--- src/rtl/seq_control_unit_if.sv ---
// ---------------------------------------------------------------------------
// seq_control_unit_if
// Purpose : bundles the fetch / data-memory handshakes and the datapath
//           control strobes of the sequencing control unit.
// Signals :
//   opCode    - instruction opcode, valid while fetchAck is high
//   fetchAck  - instruction available this cycle
//   memAck    - data-memory access completes this cycle
//   fetchReq  - instruction fetch request
//   irLoad    - instruction-register load strobe
//   pcInc     - program-counter increment strobe
//   memReq    - data-memory request
//   memWe     - data-memory write enable
//   regWrite  - register-file write enable
//   selOp     - ALU operation select
//   destSrc   - destination mux select
//   busy      - high whenever the unit is not in FETCH
//   illegalOp - sticky undefined-opcode flag
// Modports: master = the control unit, slave = the datapath/memory side.
// ---------------------------------------------------------------------------
interface seq_control_unit_if #(
  parameter int OP_W  = 4,
  parameter int SEL_W = 3
);
  logic [OP_W-1:0]  opCode;
  logic             fetchAck;
  logic             memAck;
  logic             fetchReq;
  logic             irLoad;
  logic             pcInc;
  logic             memReq;
  logic             memWe;
  logic             regWrite;
  logic [SEL_W-1:0] selOp;
  logic [1:0]       destSrc;
  logic             busy;
  logic             illegalOp;

  modport master (
    input  opCode, fetchAck, memAck,
    output fetchReq, irLoad, pcInc, memReq, memWe, regWrite,
           selOp, destSrc, busy, illegalOp
  );

  modport slave (
    output opCode, fetchAck, memAck,
    input  fetchReq, irLoad, pcInc, memReq, memWe, regWrite,
           selOp, destSrc, busy, illegalOp
  );
endinterface

--- src/rtl/seq_control_unit.sv ---
// ---------------------------------------------------------------------------
// seq_control_unit
// Purpose : multi-cycle instruction sequencer. Walks each instruction through
//           FETCH -> DECODE -> EXEC -> (MEM) -> (WB) and drives the datapath
//           strobes as Moore outputs of the registered state and the latched
//           opcode (irLoad/pcInc are additionally qualified by fetchAck).
// Opcodes : 0 load, 1 move, 2 add, 3 sub, 4 and, 5 or, 6 xor, 7 store;
//           codes 8 and above are undefined.
// Ports   :
//   clk   - rising-edge clock
//   rstN  - asynchronous active-low reset (forces FETCH immediately)
//   bus   - seq_control_unit_if.master (handshakes and control strobes)
// Config  : define ILLEGAL_TRAP_EN to trap undefined opcodes in a HALT state
//           that only reset leaves; otherwise they execute as a NOP.
// ---------------------------------------------------------------------------
module seq_control_unit #(
  parameter int OP_W  = 4,
  parameter int SEL_W = 3
) (
  input  logic               clk,
  input  logic               rstN,
  seq_control_unit_if.master bus
);

  typedef enum logic [2:0] {
    S_FETCH,
    S_DECODE,
    S_EXEC,
    S_MEM,
    S_WB,
    S_HALT
  } state_e;

  state_e          state_q, state_d;
  logic [OP_W-1:0] op_q, op_d;

  logic       op_undef;
  logic [2:0] op_code;
  logic       is_load;
  logic       is_move;
  logic       is_alu;
  logic       is_store;

  logic             fetch_req;
  logic             ir_load;
  logic             pc_inc;
  logic             mem_req;
  logic             mem_we;
  logic             reg_write;
  logic [SEL_W-1:0] sel_op;
  logic [1:0]       dest_src;
  logic             busy;

  // Classify the latched opcode once; everything downstream keys off these.
  always_comb begin
    op_undef = (op_q > OP_W'(7));
    op_code  = op_q[2:0];
    is_load  = !op_undef && (op_code == 3'd0);
    is_move  = !op_undef && (op_code == 3'd1);
    is_alu   = !op_undef && (op_code >= 3'd2) && (op_code <= 3'd6);
    is_store = !op_undef && (op_code == 3'd7);
  end

  always_ff @(posedge clk or negedge rstN) begin
    if (!rstN) begin
      state_q <= S_FETCH;
      op_q    <= '0;
    end else begin
      state_q <= state_d;
      op_q    <= op_d;
    end
  end

  // Next-state logic. Acks arriving in states that do not wait on them are
  // simply never looked at, so they have no effect.
  always_comb begin
    state_d = state_q;
    op_d    = op_q;
    case (state_q)
      S_FETCH: begin
        if (bus.fetchAck) begin
          op_d    = bus.opCode;
          state_d = S_DECODE;
        end
      end
      S_DECODE: begin
        if (op_undef) begin
`ifdef ILLEGAL_TRAP_EN
          state_d = S_HALT;
`else
          state_d = S_FETCH;
`endif
        end else begin
          state_d = S_EXEC;
        end
      end
      S_EXEC: begin
        if (is_load || is_store) begin
          state_d = S_MEM;
        end else begin
          state_d = S_WB;
        end
      end
      S_MEM: begin
        // A store has nothing to write back, so it retires straight to FETCH.
        if (bus.memAck) begin
          state_d = is_store ? S_FETCH : S_WB;
        end
      end
      S_WB: begin
        state_d = S_FETCH;
      end
      S_HALT: begin
`ifdef ILLEGAL_TRAP_EN
        state_d = S_HALT;
`else
        state_d = S_FETCH;
`endif
      end
      default: begin
        state_d = S_FETCH;
      end
    endcase
  end

  // Output decode. irLoad/pcInc are also gated by rstN so that a fetchAck
  // present while reset is held cannot raise a strobe.
  always_comb begin
    fetch_req = (state_q == S_FETCH);
    ir_load   = fetch_req && bus.fetchAck && rstN;
    pc_inc    = fetch_req && bus.fetchAck && rstN;
    mem_req   = (state_q == S_MEM);
    mem_we    = (state_q == S_MEM) && is_store;
    reg_write = (state_q == S_WB);
    busy      = (state_q != S_FETCH);
    sel_op    = '0;
    if ((state_q == S_EXEC) && is_alu) begin
      // add..xor are opcodes 2..6 and map to selects 0..4.
      sel_op = SEL_W'(op_code - 3'd2);
    end
    dest_src = 2'b00;
    if (is_move) begin
      dest_src = 2'b01;
    end else if (is_alu) begin
      dest_src = 2'b10;
    end else if (is_store) begin
      dest_src = 2'b11;
    end
  end

  assign bus.fetchReq = fetch_req;
  assign bus.irLoad   = ir_load;
  assign bus.pcInc    = pc_inc;
  assign bus.memReq   = mem_req;
  assign bus.memWe    = mem_we;
  assign bus.regWrite = reg_write;
  assign bus.selOp    = sel_op;
  assign bus.destSrc  = dest_src;
  assign bus.busy     = busy;

`ifdef ILLEGAL_TRAP_EN
  // HALT is only left through reset, so decoding the flag from the state
  // makes it sticky until reset clears it.
  assign bus.illegalOp = (state_q == S_HALT);
`else
  assign bus.illegalOp = 1'b0;
`endif

endmodule

--- src/flat_wrapper.sv ---
// flat-port wrapper written by rule: the top's interface ports become plain ports
module seq_control_unit_flat 
#(
  parameter int OP_W  = 4,
  parameter int SEL_W = 3
)
  (clk, rstN, bus_opCode, bus_fetchAck, bus_memAck, bus_fetchReq, bus_irLoad, bus_pcInc, bus_memReq, bus_memWe, bus_regWrite, bus_selOp, bus_destSrc, bus_busy, bus_illegalOp);
  seq_control_unit_if #(.OP_W(OP_W), .SEL_W(SEL_W)) bus_i ();
  input  logic clk;
  input  logic rstN;
  input wire logic [$bits(bus_i.opCode)-1:0] bus_opCode;
  input wire logic [$bits(bus_i.fetchAck)-1:0] bus_fetchAck;
  input wire logic [$bits(bus_i.memAck)-1:0] bus_memAck;
  output wire logic [$bits(bus_i.fetchReq)-1:0] bus_fetchReq;
  output wire logic [$bits(bus_i.irLoad)-1:0] bus_irLoad;
  output wire logic [$bits(bus_i.pcInc)-1:0] bus_pcInc;
  output wire logic [$bits(bus_i.memReq)-1:0] bus_memReq;
  output wire logic [$bits(bus_i.memWe)-1:0] bus_memWe;
  output wire logic [$bits(bus_i.regWrite)-1:0] bus_regWrite;
  output wire logic [$bits(bus_i.selOp)-1:0] bus_selOp;
  output wire logic [$bits(bus_i.destSrc)-1:0] bus_destSrc;
  output wire logic [$bits(bus_i.busy)-1:0] bus_busy;
  output wire logic [$bits(bus_i.illegalOp)-1:0] bus_illegalOp;
  assign bus_i.opCode = bus_opCode;
  assign bus_i.fetchAck = bus_fetchAck;
  assign bus_i.memAck = bus_memAck;
  assign bus_fetchReq = bus_i.fetchReq;
  assign bus_irLoad = bus_i.irLoad;
  assign bus_pcInc = bus_i.pcInc;
  assign bus_memReq = bus_i.memReq;
  assign bus_memWe = bus_i.memWe;
  assign bus_regWrite = bus_i.regWrite;
  assign bus_selOp = bus_i.selOp;
  assign bus_destSrc = bus_i.destSrc;
  assign bus_busy = bus_i.busy;
  assign bus_illegalOp = bus_i.illegalOp;
  seq_control_unit #(.OP_W(OP_W), .SEL_W(SEL_W)) u_core (.clk(clk), .rstN(rstN), .bus(bus_i));
endmodule
--- config.mk ---
export PLATFORM = ihp-sg13g2
export DESIGN_NAME = seq_control_unit_flat
export DESIGN_NICKNAME = d
export VERILOG_FILES = /design/src/rtl/seq_control_unit_if.sv /design/src/rtl/seq_control_unit.sv /design/src/flat_wrapper.sv
export SDC_FILE = /design/constraint.sdc
export NUM_CORES = 1
export LEC_CHECK = 0
export BUFFER_PORTS_ARGS = -buffer_cell sg13g2_buf_2
export CORE_AREA = 17 17 80 83
export CTS_BUF_LIST = sg13g2_buf_2 sg13g2_buf_4 sg13g2_buf_8
export DETAILED_ROUTE_END_ITERATION = 16
export DIE_AREA = 0 0 97 100
export PLACE_DENSITY_LB_ADDON = 0.12
export SYNTH_ARGS = -nofsm -noshare
export SYNTH_HDL_FRONTEND = slang
export SYNTH_SLANG_ARGS = --single-unit
--- constraint.sdc ---
create_clock -name clk -period 0.8 [get_ports clk]
set_input_delay 0.08 -clock clk [delete_from_list [all_inputs] [get_ports clk]]
set_output_delay 0.08 -clock clk [all_outputs]
set_load 0.01 [all_outputs]
==> results.py, run 1 <==
metrics = {
    "global_routing": {
        "grt_max_degree": 9,
        "grt.total_usage_pct": 3.120,
        "grt_pass1_wl_mm": 3.139,
        "antenna_found_initial": 0,
        "first_global_vias": 517,
        "grt-ovfl-total": 0,
    },
    "clock_tree": {
        "clockBufferDepth": 2,
        "cts-root-buf": "buf_2",
        "cts_sinks": 7,
        "clk_pin_slew_ps": 50,
        "cts-htree-levels": 1,
        "clock_latency_ps": 150,
        "hold_buffers": 0,
        "cts_tree": "built",
        "numCtsBuffers": 3,
    },
    "synthesis": {
        "synth_mux_area_share_pct": 9.133,
        "synth_cell_type_count": 25,
        "synth_simple_gate_area_share_pct": 28.31,
        "synth-xor-area-share_pct": 1.827,
        "synth_compound_area_share_pct": 7.530,
        "ys_ff_latch": 7,
        "ys_warn_count": 1,
        "syn_nets": 61,
        "syn_avg_cell_area_um2": 14.99,
        "syn-instance-count": 53,
        "syn-cell-area_um2": 794.7,
        "ys_seq_area_share_pct": 43.15,
        "synth_comb_area_leader": "simple AND/OR/NAND/NOR gates",
    },
    "route": {
        "vias": 477,
        "wl_per_cell_um": 21.20,
        "drt-initial-drc-count": 16,
        "postRouteAntennaNets": 0,
        "wirelength_mm": 2.078,
        "viasPerCell": 4.867,
        "dr.pass1.iters": 4,
        "drc_errors": 0,
    },
    "pwr": {
        "power_density_nw_per_um2": 1751,
        "ir_worst_vdd_v": 0.01009,
        "power.leakage_nw": 161.0,
        "power_mw": 2.224,
    },
    "critical_path": {
        "crit_required_ps": 720,
        "cp_cell_sequence": "buf_1 > nand2b_1 > nor4_1 > buf_2",
        "worst-setup-path-type": "flop to output port",
        "arrival_ps": 800,
        "slowest_stage": "dfrbpq_2",
        "max_stage_delay_ps": 200,
        "endpoint_kind": "output port",
        "worstSetupStartpointType": "flop",
        "crit_fanout": 3,
    },
    "cells_and_area": {
        "nNetsFinal": 107,
        "seq_area_um2": 352.0,
        "final_cell_mix": "buf_2 (25), buf_1 (18), inv_1 (7), nor2_2 (5), dfrbpq_2 (5)",
        "multiInputGateArea_um2": 419.1,
        "drive_gt1_share_pct": 46.94,
        "insertedDiodeCount": 0,
        "syn_to_final_growth_pct": 59.82,
        "final_common_cell": "buf_2",
        "fill_cells": 268,
        "design_area_um2": 1270,
    },
    "min_path": {
        "hp-class": "input port to flop",
    },
    "sta": {
        "hold_violations": 0,
        "setup_viol": 14,
        "finClkSkew_ps": 0.7421,
        "fin_crit_sh_pct": 110.4,
        "tightest_slew_ps": 120.7,
        "timing.fmax_mhz": 1132,
        "min_period_ps": 883.3,
        "grt_setup_unrepaired": "yes",
        "slew_violations": 0,
        "drv_fanout": 0,
        "layout_setup_ws_ps": -83.26,
        "relSlewSlack_pct": 95.19,
    },
    "die": {
        "core_area_um2": 3774,
        "rows": 16,
        "tapCellCount": 0,
        "fp.dieArea_um2": 9700,
        "start_util_pct": 21.06,
        "fp.dieW_um": 97,
        "pin_count": 21,
        "die_h_um": 100,
    },
    "placement": {
        "numPortBuffers": 19,
        "gp_congestion": 0.5099,
        "place_hpwl_mm": 1.494,
        "place_area_um2": 1012,
    },
    "outcome": {
        "violations": "setup timing",
        "outcome": "finished, violations left",
    },
    "run": {
        "cap_violations": 0,
    },
}
[stage by stage]
| step | TNS, ps | setup WS, ps | util (%) | instances | hold slack, ps |
|---|---|---|---|---|---|
| final | -733.7 | -83.26 | 33.65 | 98 | 117.9 |
| after global routing | -1913 | -151.0 | 33.65 | 98 | 106.5 |
| after detailed placement | 0 | 32.10 | 26.83 | 77 | 272.5 |
| after floorplan | 0 | 41.12 | - | 53 | 177.0 |
| after CTS | -376.1 | -52.85 | 31.39 | 94 | 113.5 |
| after global placement | 0 | 18.19 | 26.83 | 77 | 272.8 |
[routing by layer]
| metal | part of all wire, % | vias up | GRT usage [%] | routed length [um] |
|---|---|---|---|---|
| Metal5 | 0 | - | 0 | 0 |
| Metal4 | 2.0 | 0 | 0 | 41 |
| Metal1 | - | 272 | - | - |
| Metal3 | 46 | 6 | 5.621 | 964 |
| Metal2 | 52 | 199 | 7.032 | 1072 |
[repair_timing]
action,in CTS,in global routing
pin swaps,4,2
resized for setup,12,10
endpoints found under the setup margin,11,18
setup buffers,15,6
[state kept, by name, indices dropped and copies added (netlist names)]
register and cells:
u_core.state_q 3, u_core.op_q 4
[cells in the mapped netlist, drive strengths merged]
cell	count	area [um2]
dfrbpq	7	342.9
inv	7	43.55
nor2	7	54.43
nor3	5	45.36
mux2	4	72.58
buf	3	29.03
a21oi	2	18.14
nand2	2	18.14
nand3	2	18.14
nor2b	2	21.77
nor4	2	21.77
o21ai	2	18.14
a21o	1	12.70
a22oi	1	10.85
and2	1	9.072
and4	1	14.52
nand2b	1	9.072
or3	1	12.70
tielo	1	7.258
xor2	1	14.52
[cell type report]
cell class | count | share of cell area, %
tie | 1 | 0.5714
timing repair buffer | 44 | 32.71
inverter | 7 | 3.429
clock inverter | 1 | 0.4286
clock buffer | 3 | 2.143
multi-input combinational | 35 | 33.00
sequential | 7 | 27.71
[power breakdown]
group / internal, mW / switching, mW
Clock: 0.0777 / 0.0792
Combinational: 0.677 / 0.527
Sequential: 0.728 / 0.135
Total: 1.48 / 0.741
[worst paths after layout]
path | startpoint | to | slack [ps] | depth (start not counted)
worst max-delay path | u_core.state_q[2]$_DFFE_PN0P_ | bus_memWe | -80 | 4
worst min-delay path | bus_opCode[2] | u_core.op_q[2]$_DFFE_PN0P_ | 120 | 2
worst max register to register | u_core.state_q[1]$_DFFE_PN0P_ | u_core.op_q[3]$_DFFE_PN0P_ | -70 | 6
worst min register to register | u_core.op_q[2]$_DFFE_PN0P_ | u_core.op_q[2]$_DFFE_PN0P_ | 360 | 1
max in group asynchronous | rstN | u_core.state_q[0]$_DFFE_PN0P_ | 600 | 1
min in group asynchronous | rstN | u_core.op_q[2]$_DFFE_PN0P_ | 180 | 1
[cells by family after synthesis]
family / count (synthesis)
buffers and inverters: 10
multiplexers: 4
other: 1
AND/OR/NAND/NOR: 24
AO/OA/AOI/OAI: 6
XOR/XNOR: 1
flip-flops: 7
[critical path, delay by kind of cell (launching register included)]
family	cells	cell delay (ps)
AND/OR/NAND/NOR	2	250
flip-flops	1	200
buffers and inverters	2	210
No activity file was read; power rests on OpenSTA's default activity.
==> run 2: changes to the inputs <==
Settings changed: CORE_AREA 17 17 80 83 to 20 20 83 86, DIE_AREA 0 0 97 100 to 0 0 103 106, SETUP_SLACK_MARGIN from default to 0.2.
==> run 2 against run 1 <==
The run still ends with setup timing unresolved. Fmax grew 2.3%. Global-route usage shrank 0.28 points. Non-clock buffer count shrank 1. First-iteration DRC count is the same. Core utilization grew 0.72 points. Die area grew 13%. Hold slack is essentially flat. Combinational power grew 6%. Clock skew grew 2.4 ps. Routed wire length shrank 1.4%. Final area grew 2.1%. Count of clock-buffer cells in the layout is the same. Critical path type unchanged. Highest routed layer is now Metal3.
==> results.py, run 2 (synthesized netlist as in run 1, its figures left out) <==
metrics = {
    "global_routing": {
        "grt_pass1_wl_mm": 3.232,
        "grt_max_degree": 9,
        "grt.total_usage_pct": 2.842,
        "first_global_vias": 511,
        "grt-ovfl-total": 0,
        "antenna_found_initial": 0,
    },
    "sta": {
        "fin_tns_setup_ps": -369.9,
        "fin_crit_sh_pct": 107.9,
        "slew_violations": 0,
        "tightest_slew_ps": 127.6,
        "setup_viol": 12,
        "relSlewSlack_pct": 94.91,
        "drv_fanout": 0,
        "finClkSkew_ps": 3.134,
        "grt_setup_unrepaired": "yes",
        "timing.fmax_mhz": 1158,
        "min_period_ps": 863.4,
        "layout_setup_ws_ps": -63.45,
        "hold_violations": 0,
    },
    "cells_and_area": {
        "design_area_um2": 1297,
        "top_register": "u_core.op_q",
        "final_common_cell": "buf_2",
        "largest_reg_flops": 4,
        "final_cell_mix": "buf_2 (26), buf_1 (15), dfrbpq_2 (7), inv_1 (5), nor2_1 (5)",
        "reg.largest.list": "u_core.op_q x4, u_core.state_q x3",
        "insertedDiodeCount": 0,
        "nNetsFinal": 106,
        "syn_to_final_growth_pct": 63.24,
        "fin_util_pct": 34.38,
        "drive_gt1_share_pct": 53.61,
    },
    "pwr": {
        "swShare_pct": 32.25,
        "power_frac_comb_pct": 55.1,
        "p_seq_share_pct": 38.1,
        "internal_power_mw": 1.558,
        "p_switching_uw": 741.8,
        "power_density_nw_per_um2": 1773,
        "pwr-share-clk_pct": 6.8,
        "power.leakage_nw": 161.0,
        "ir_worst_vdd_v": 0.01353,
    },
    "die": {
        "fp.dieArea_um2": 10920,
        "tapCellCount": 0,
        "rows": 16,
        "start_util_pct": 21.06,
        "die_h_um": 106,
        "fp.dieW_um": 103,
        "pin_count": 21,
        "core_area_um2": 3774,
    },
    "min_path": {
        "hp-class": "input port to flop",
    },
    "critical_path": {
        "worstSetupStartpointType": "flop",
        "cp_cell_sequence": "nor2b_2 > nand2_2 > nor4_2 > buf_2",
        "crit_required_ps": 720,
        "arrival_ps": 780,
        "crit_family": "simple AND/OR/NAND/NOR gates",
        "slowest_stage": "dfrbpq_2",
        "max_stage_delay_ps": 220,
        "worst-setup-path-type": "flop to output port",
        "crit_fanout": 5,
        "endpoint_kind": "output port",
        "worst-path-buf-inv": 1,
    },
    "clock_tree": {
        "clock_latency_ps": 150,
        "cts-htree-levels": 1,
        "hold_buffers": 0,
        "cts_tree": "built",
        "numCtsBuffers": 3,
        "clockBufferDepth": 2,
        "cts-root-buf": "buf_2",
        "clk_pin_slew_ps": 50,
        "cts_sinks": 7,
    },
    "placement": {
        "numPortBuffers": 19,
        "place_area_um2": 994.3,
        "gp_congestion": 0.5003,
        "dp_slack_ps": 20.81,
        "place_hpwl_mm": 1.512,
    },
    "route": {
        "metal2Wirelength_mm": 1.153,
        "drc_errors": 0,
        "drt-initial-drc-count": 16,
        "postRouteAntennaNets": 0,
        "wirelength_mm": 2.048,
        "vias": 441,
        "dr.pass1.iters": 4,
        "metal3_length_um": 894,
        "dr_wl_metal4_um": 0,
        "viasPerCell": 4.546,
        "wl_per_cell_um": 21.11,
    },
    "outcome": {
        "outcome": "finished, violations left",
        "violations": "setup timing",
    },
    "run": {
        "cap_violations": 0,
    },
}
[run 2: cell types whose count changed in the layout (fill, tap and decap cells not counted), moves of 2 or more]
cell	delta
buf_1	-3
dfrbpq_1	-2
dfrbpq_2	+2
inv_1	-2
inv_2	+2
nor2_1	+3
nor2_2	-3
[run 2: worst paths after layout]
| check | from | cells past startpoint | slack, ps | endpoint |
|---|---|---|---|---|
| setup / recovery | u_core.state_q[1]$_DFFE_PN0P_ | 4 | -60 | bus_selOp[2] |
| min in group asynchronous | rstN | 1 | 190 | u_core.op_q[0]$_DFFE_PN0P_ |
| hold / removal | bus_opCode[0] | 2 | 120 | u_core.op_q[0]$_DFFE_PN0P_ |
| max in group asynchronous | rstN | 1 | 590 | u_core.state_q[2]$_DFFE_PN0P_ |
| hold reg to reg | u_core.op_q[0]$_DFFE_PN0P_ | 1 | 340 | u_core.op_q[0]$_DFFE_PN0P_ |
| setup reg to reg | u_core.state_q[1]$_DFFE_PN0P_ | 6 | -40 | u_core.op_q[3]$_DFFE_PN0P_ |
[run 2: power by group through the flow]
stage               clock network, mW  registers (mW)  logic, mW
floorplan                           0           0.864      0.515
global placement                    0           0.895      0.788
detailed placement                  0           0.893      0.776
CTS                             0.160           0.866       1.13
global route                    0.177           0.900       1.41
finish                          0.156           0.876       1.27
[run 2: layer usage]
layer / up-vias / GRT usage [%] / part of all wire [%]
Metal1: 268 / - / -
Metal2: 173 / 6.759 / 56
Metal3: 0 / 4.872 / 44
Metal4: 0 / 0 / 0
Metal5: - / 0 / 0
[run 2: through the flow]
stage	instances	power, mW	hold WS, ps
2_1_floorplan	53	1.379	177.0
3_3_place_gp	72	1.682	272.7
3_5_place_dp	72	1.669	273.7
4_1_cts	94	2.159	113.8
5_1_grt	97	2.482	105.3
6_report	97	2.300	117.7
[run 2: repair_timing]
item | in CTS | in global routing
gates cloned | 0 | 0
setup endpoints to repair | 19 | 19
gates resized for setup | 15 | 5
hold endpoints to repair | 0 | 0
setup buffers | 18 | 3
pin swaps | 7 | 9
[run 2: area by class of cell]
class | count | area [um2]
clock inverter | 1 | 5.443
multi-input combinational | 35 | 428.2
clock buffer | 3 | 27.22
tie | 1 | 7.258
timing repair buffer | 43 | 426.4
fill | 265 | 2477
inverter | 7 | 47.17
sequential | 7 | 355.6
==> run 3: changes to the inputs <==
Settings changed: CELL_PAD_IN_SITES_DETAIL_PLACEMENT from default to 1, CELL_PAD_IN_SITES_GLOBAL_PLACEMENT from default to 1.
==> run 3 against run 2 <==
The flow still finishes with violations (setup timing). Cell count is 2.1% higher. Register-to-register slack better by 20 ps. Clock power hardly changed. Worst setup slack worse by 22 ps. Core utilization is 0.29 points higher. Routed wire length is 19% higher. Hold slack better by 2.3 ps. Fmax is 2.5% lower. Via count is 16% higher. Die area stayed put. Critical path type unchanged. Largest cell class unchanged.
==> results.py, run 3 (synthesized netlist as in run 1, its figures left out) <==
metrics = {
    "global_routing": {
        "grt_use_metal4_pct": 0,
        "grtUsagemetal3_pct": 3.950,
        "busiest_layer": "Metal2",
        "first_global_vias": 508,
        "antenna_found_initial": 0,
        "grt-ovfl-total": 0,
        "grt_pass1_wl_mm": 3.391,
        "grt.total_usage_pct": 2.928,
        "use_metal2_pct": 8.460,
        "grt_max_degree": 9,
    },
    "die": {
        "start_util_pct": 21.06,
        "fp.dieW_um": 103,
        "die_h_um": 106,
        "fp.dieArea_um2": 10920,
        "rows": 16,
        "tapCellCount": 0,
        "pin_count": 21,
        "core_area_um2": 3774,
    },
    "route": {
        "metal3_length_mm": 1.013,
        "drc_errors": 0,
        "dr_wl_metal4_um": 19,
        "vias": 511,
        "drt-initial-drc-count": 17,
        "viasPerCell": 5.162,
        "wirelength_mm": 2.439,
        "dr.pass1.iters": 3,
        "metal2Wirelength_mm": 1.406,
        "postRouteAntennaNets": 0,
        "wl_per_cell_um": 24.64,
    },
    "cells_and_area": {
        "fill_cells": 292,
        "top_register": "u_core.op_q",
        "drive_gt1_share_pct": 54.55,
        "nNetsFinal": 108,
        "syn_to_final_growth_pct": 64.61,
        "final_common_cell": "buf_2",
        "design_area_um2": 1308,
        "reg.largest.list": "u_core.op_q x4, u_core.state_q x3",
        "final_cell_mix": "buf_2 (27), buf_1 (17), dfrbpq_2 (7), inv_1 (5)",
        "fin_util_pct": 34.66,
        "largest_reg_flops": 4,
        "insertedDiodeCount": 0,
    },
    "critical_path": {
        "max_stage_delay_ps": 220,
        "worst-setup-path-type": "flop to output port",
        "endpoint_kind": "output port",
        "arrival_ps": 810,
        "slowest_stage": "dfrbpq_2",
        "worst-path-buf-inv": 1,
        "crit_required_ps": 720,
        "crit_family": "simple AND/OR/NAND/NOR gates",
        "cp_cell_sequence": "nor2b_2 > nand2_2 > nor4_2 > buf_2",
        "worstSetupStartpointType": "flop",
        "crit_fanout": 4,
    },
    "clock_tree": {
        "clk_pin_slew_ps": 50,
        "clockBufferDepth": 2,
        "cts-root-buf": "buf_2",
        "clock_latency_ps": 150,
        "hold_buffers": 0,
        "cts_tree": "built",
        "cts_sinks": 7,
        "cts-htree-levels": 1,
        "numCtsBuffers": 3,
    },
    "placement": {
        "gp_congestion": 0.4842,
        "place_hpwl_mm": 1.569,
        "numPortBuffers": 19,
        "dp_slack_ps": 48.03,
        "place_area_um2": 992.5,
    },
    "sta": {
        "layout_setup_ws_ps": -85.29,
        "min_period_ps": 885.3,
        "timing.fmax_mhz": 1130,
        "slew_violations": 0,
        "drv_fanout": 0,
        "finClkSkew_ps": 1.948,
        "fin_crit_sh_pct": 110.7,
        "hold_violations": 0,
        "grt_setup_unrepaired": "yes",
        "relSlewSlack_pct": 93.27,
        "tightest_slew_ps": 168.7,
        "setup_viol": 15,
    },
    "min_path": {
        "hp-class": "input port to flop",
    },
    "outcome": {
        "outcome": "finished, violations left",
        "violations": "setup timing",
    },
    "pwr": {
        "power_density_nw_per_um2": 1804,
        "ir_worst_vdd_v": 0.009326,
        "power.leakage_nw": 151.1,
    },
    "run": {
        "cap_violations": 0,
    },
}
-- run 3: final timing paths --
kind,slack [ps],endpoint,start,depth (start not counted)
setup / recovery,-90,bus_selOp[2],u_core.state_q[1]$_DFFE_PN0P_,4
hold / removal,120,u_core.op_q[1]$_DFFE_PN0P_,bus_opCode[1],2
setup reg to reg,-20,u_core.state_q[0]$_DFFE_PN0P_,u_core.state_q[1]$_DFFE_PN0P_,5
hold reg to reg,410,u_core.op_q[0]$_DFFE_PN0P_,u_core.op_q[0]$_DFFE_PN0P_,2
max in group asynchronous,600,u_core.op_q[1]$_DFFE_PN0P_,rstN,1
min in group asynchronous,180,u_core.state_q[2]$_DFFE_PN0P_,rstN,1
-- run 3: report_power, final --
group	switching [mW]	internal (mW)
Combinational	0.611	0.714
Sequential	0.138	0.738
Clock	0.0813	0.0778
Total	0.830	1.53
-- run 3: layout make-up --
type	instances	area, um2	share of cell area, %
multi-input combinational	35	439.1	33.56
timing repair buffer	45	426.4	32.59
sequential	7	355.6	27.18
inverter	7	47.17	3.606
clock buffer	3	27.22	2.080
tie	1	7.258	0.5548
clock inverter	1	5.443	0.4161
-- run 3: worst reg2reg max path, stage by stage, from the launching register on --
cell and delay [ps]:
dfrbpq_2 220, nor2b_2 140, nand2_2 80, buf_1 80, a21o_1 110, o21ai_1 50
-- run 3: per-stage QoR --
| step | power [mW] | hold slack, ps | setup TNS, ps | cells |
|---|---|---|---|---|
| 6_report | 2.360 | 120.1 | -574.0 | 99 |
| 5_1_grt | 2.514 | 116.5 | -1441 | 99 |
| 4_1_cts | 2.226 | 113.6 | -359.6 | 94 |
| 3_5_place_dp | 1.679 | 275.2 | 0 | 72 |
| 3_3_place_gp | 1.687 | 272.4 | 0 | 72 |
| 2_1_floorplan | 1.379 | 177.0 | 0 | 53 |
-- run 3: timing repair --
item / in CTS / in global routing
setup buffers: 18 / 5
setup endpoints to repair: 19 / 19
pin swaps: 9 / 6
gates resized for setup: 21 / 4
endpoints found under the hold margin: 0 / 0
-- run 3: routing by layer --
metal / part of all wire (%) / vias up
Metal1: - / 272
Metal2: 58 / 234
Metal3: 42 / 5
Metal4: 0.78 / 0
Metal5: 0 / -
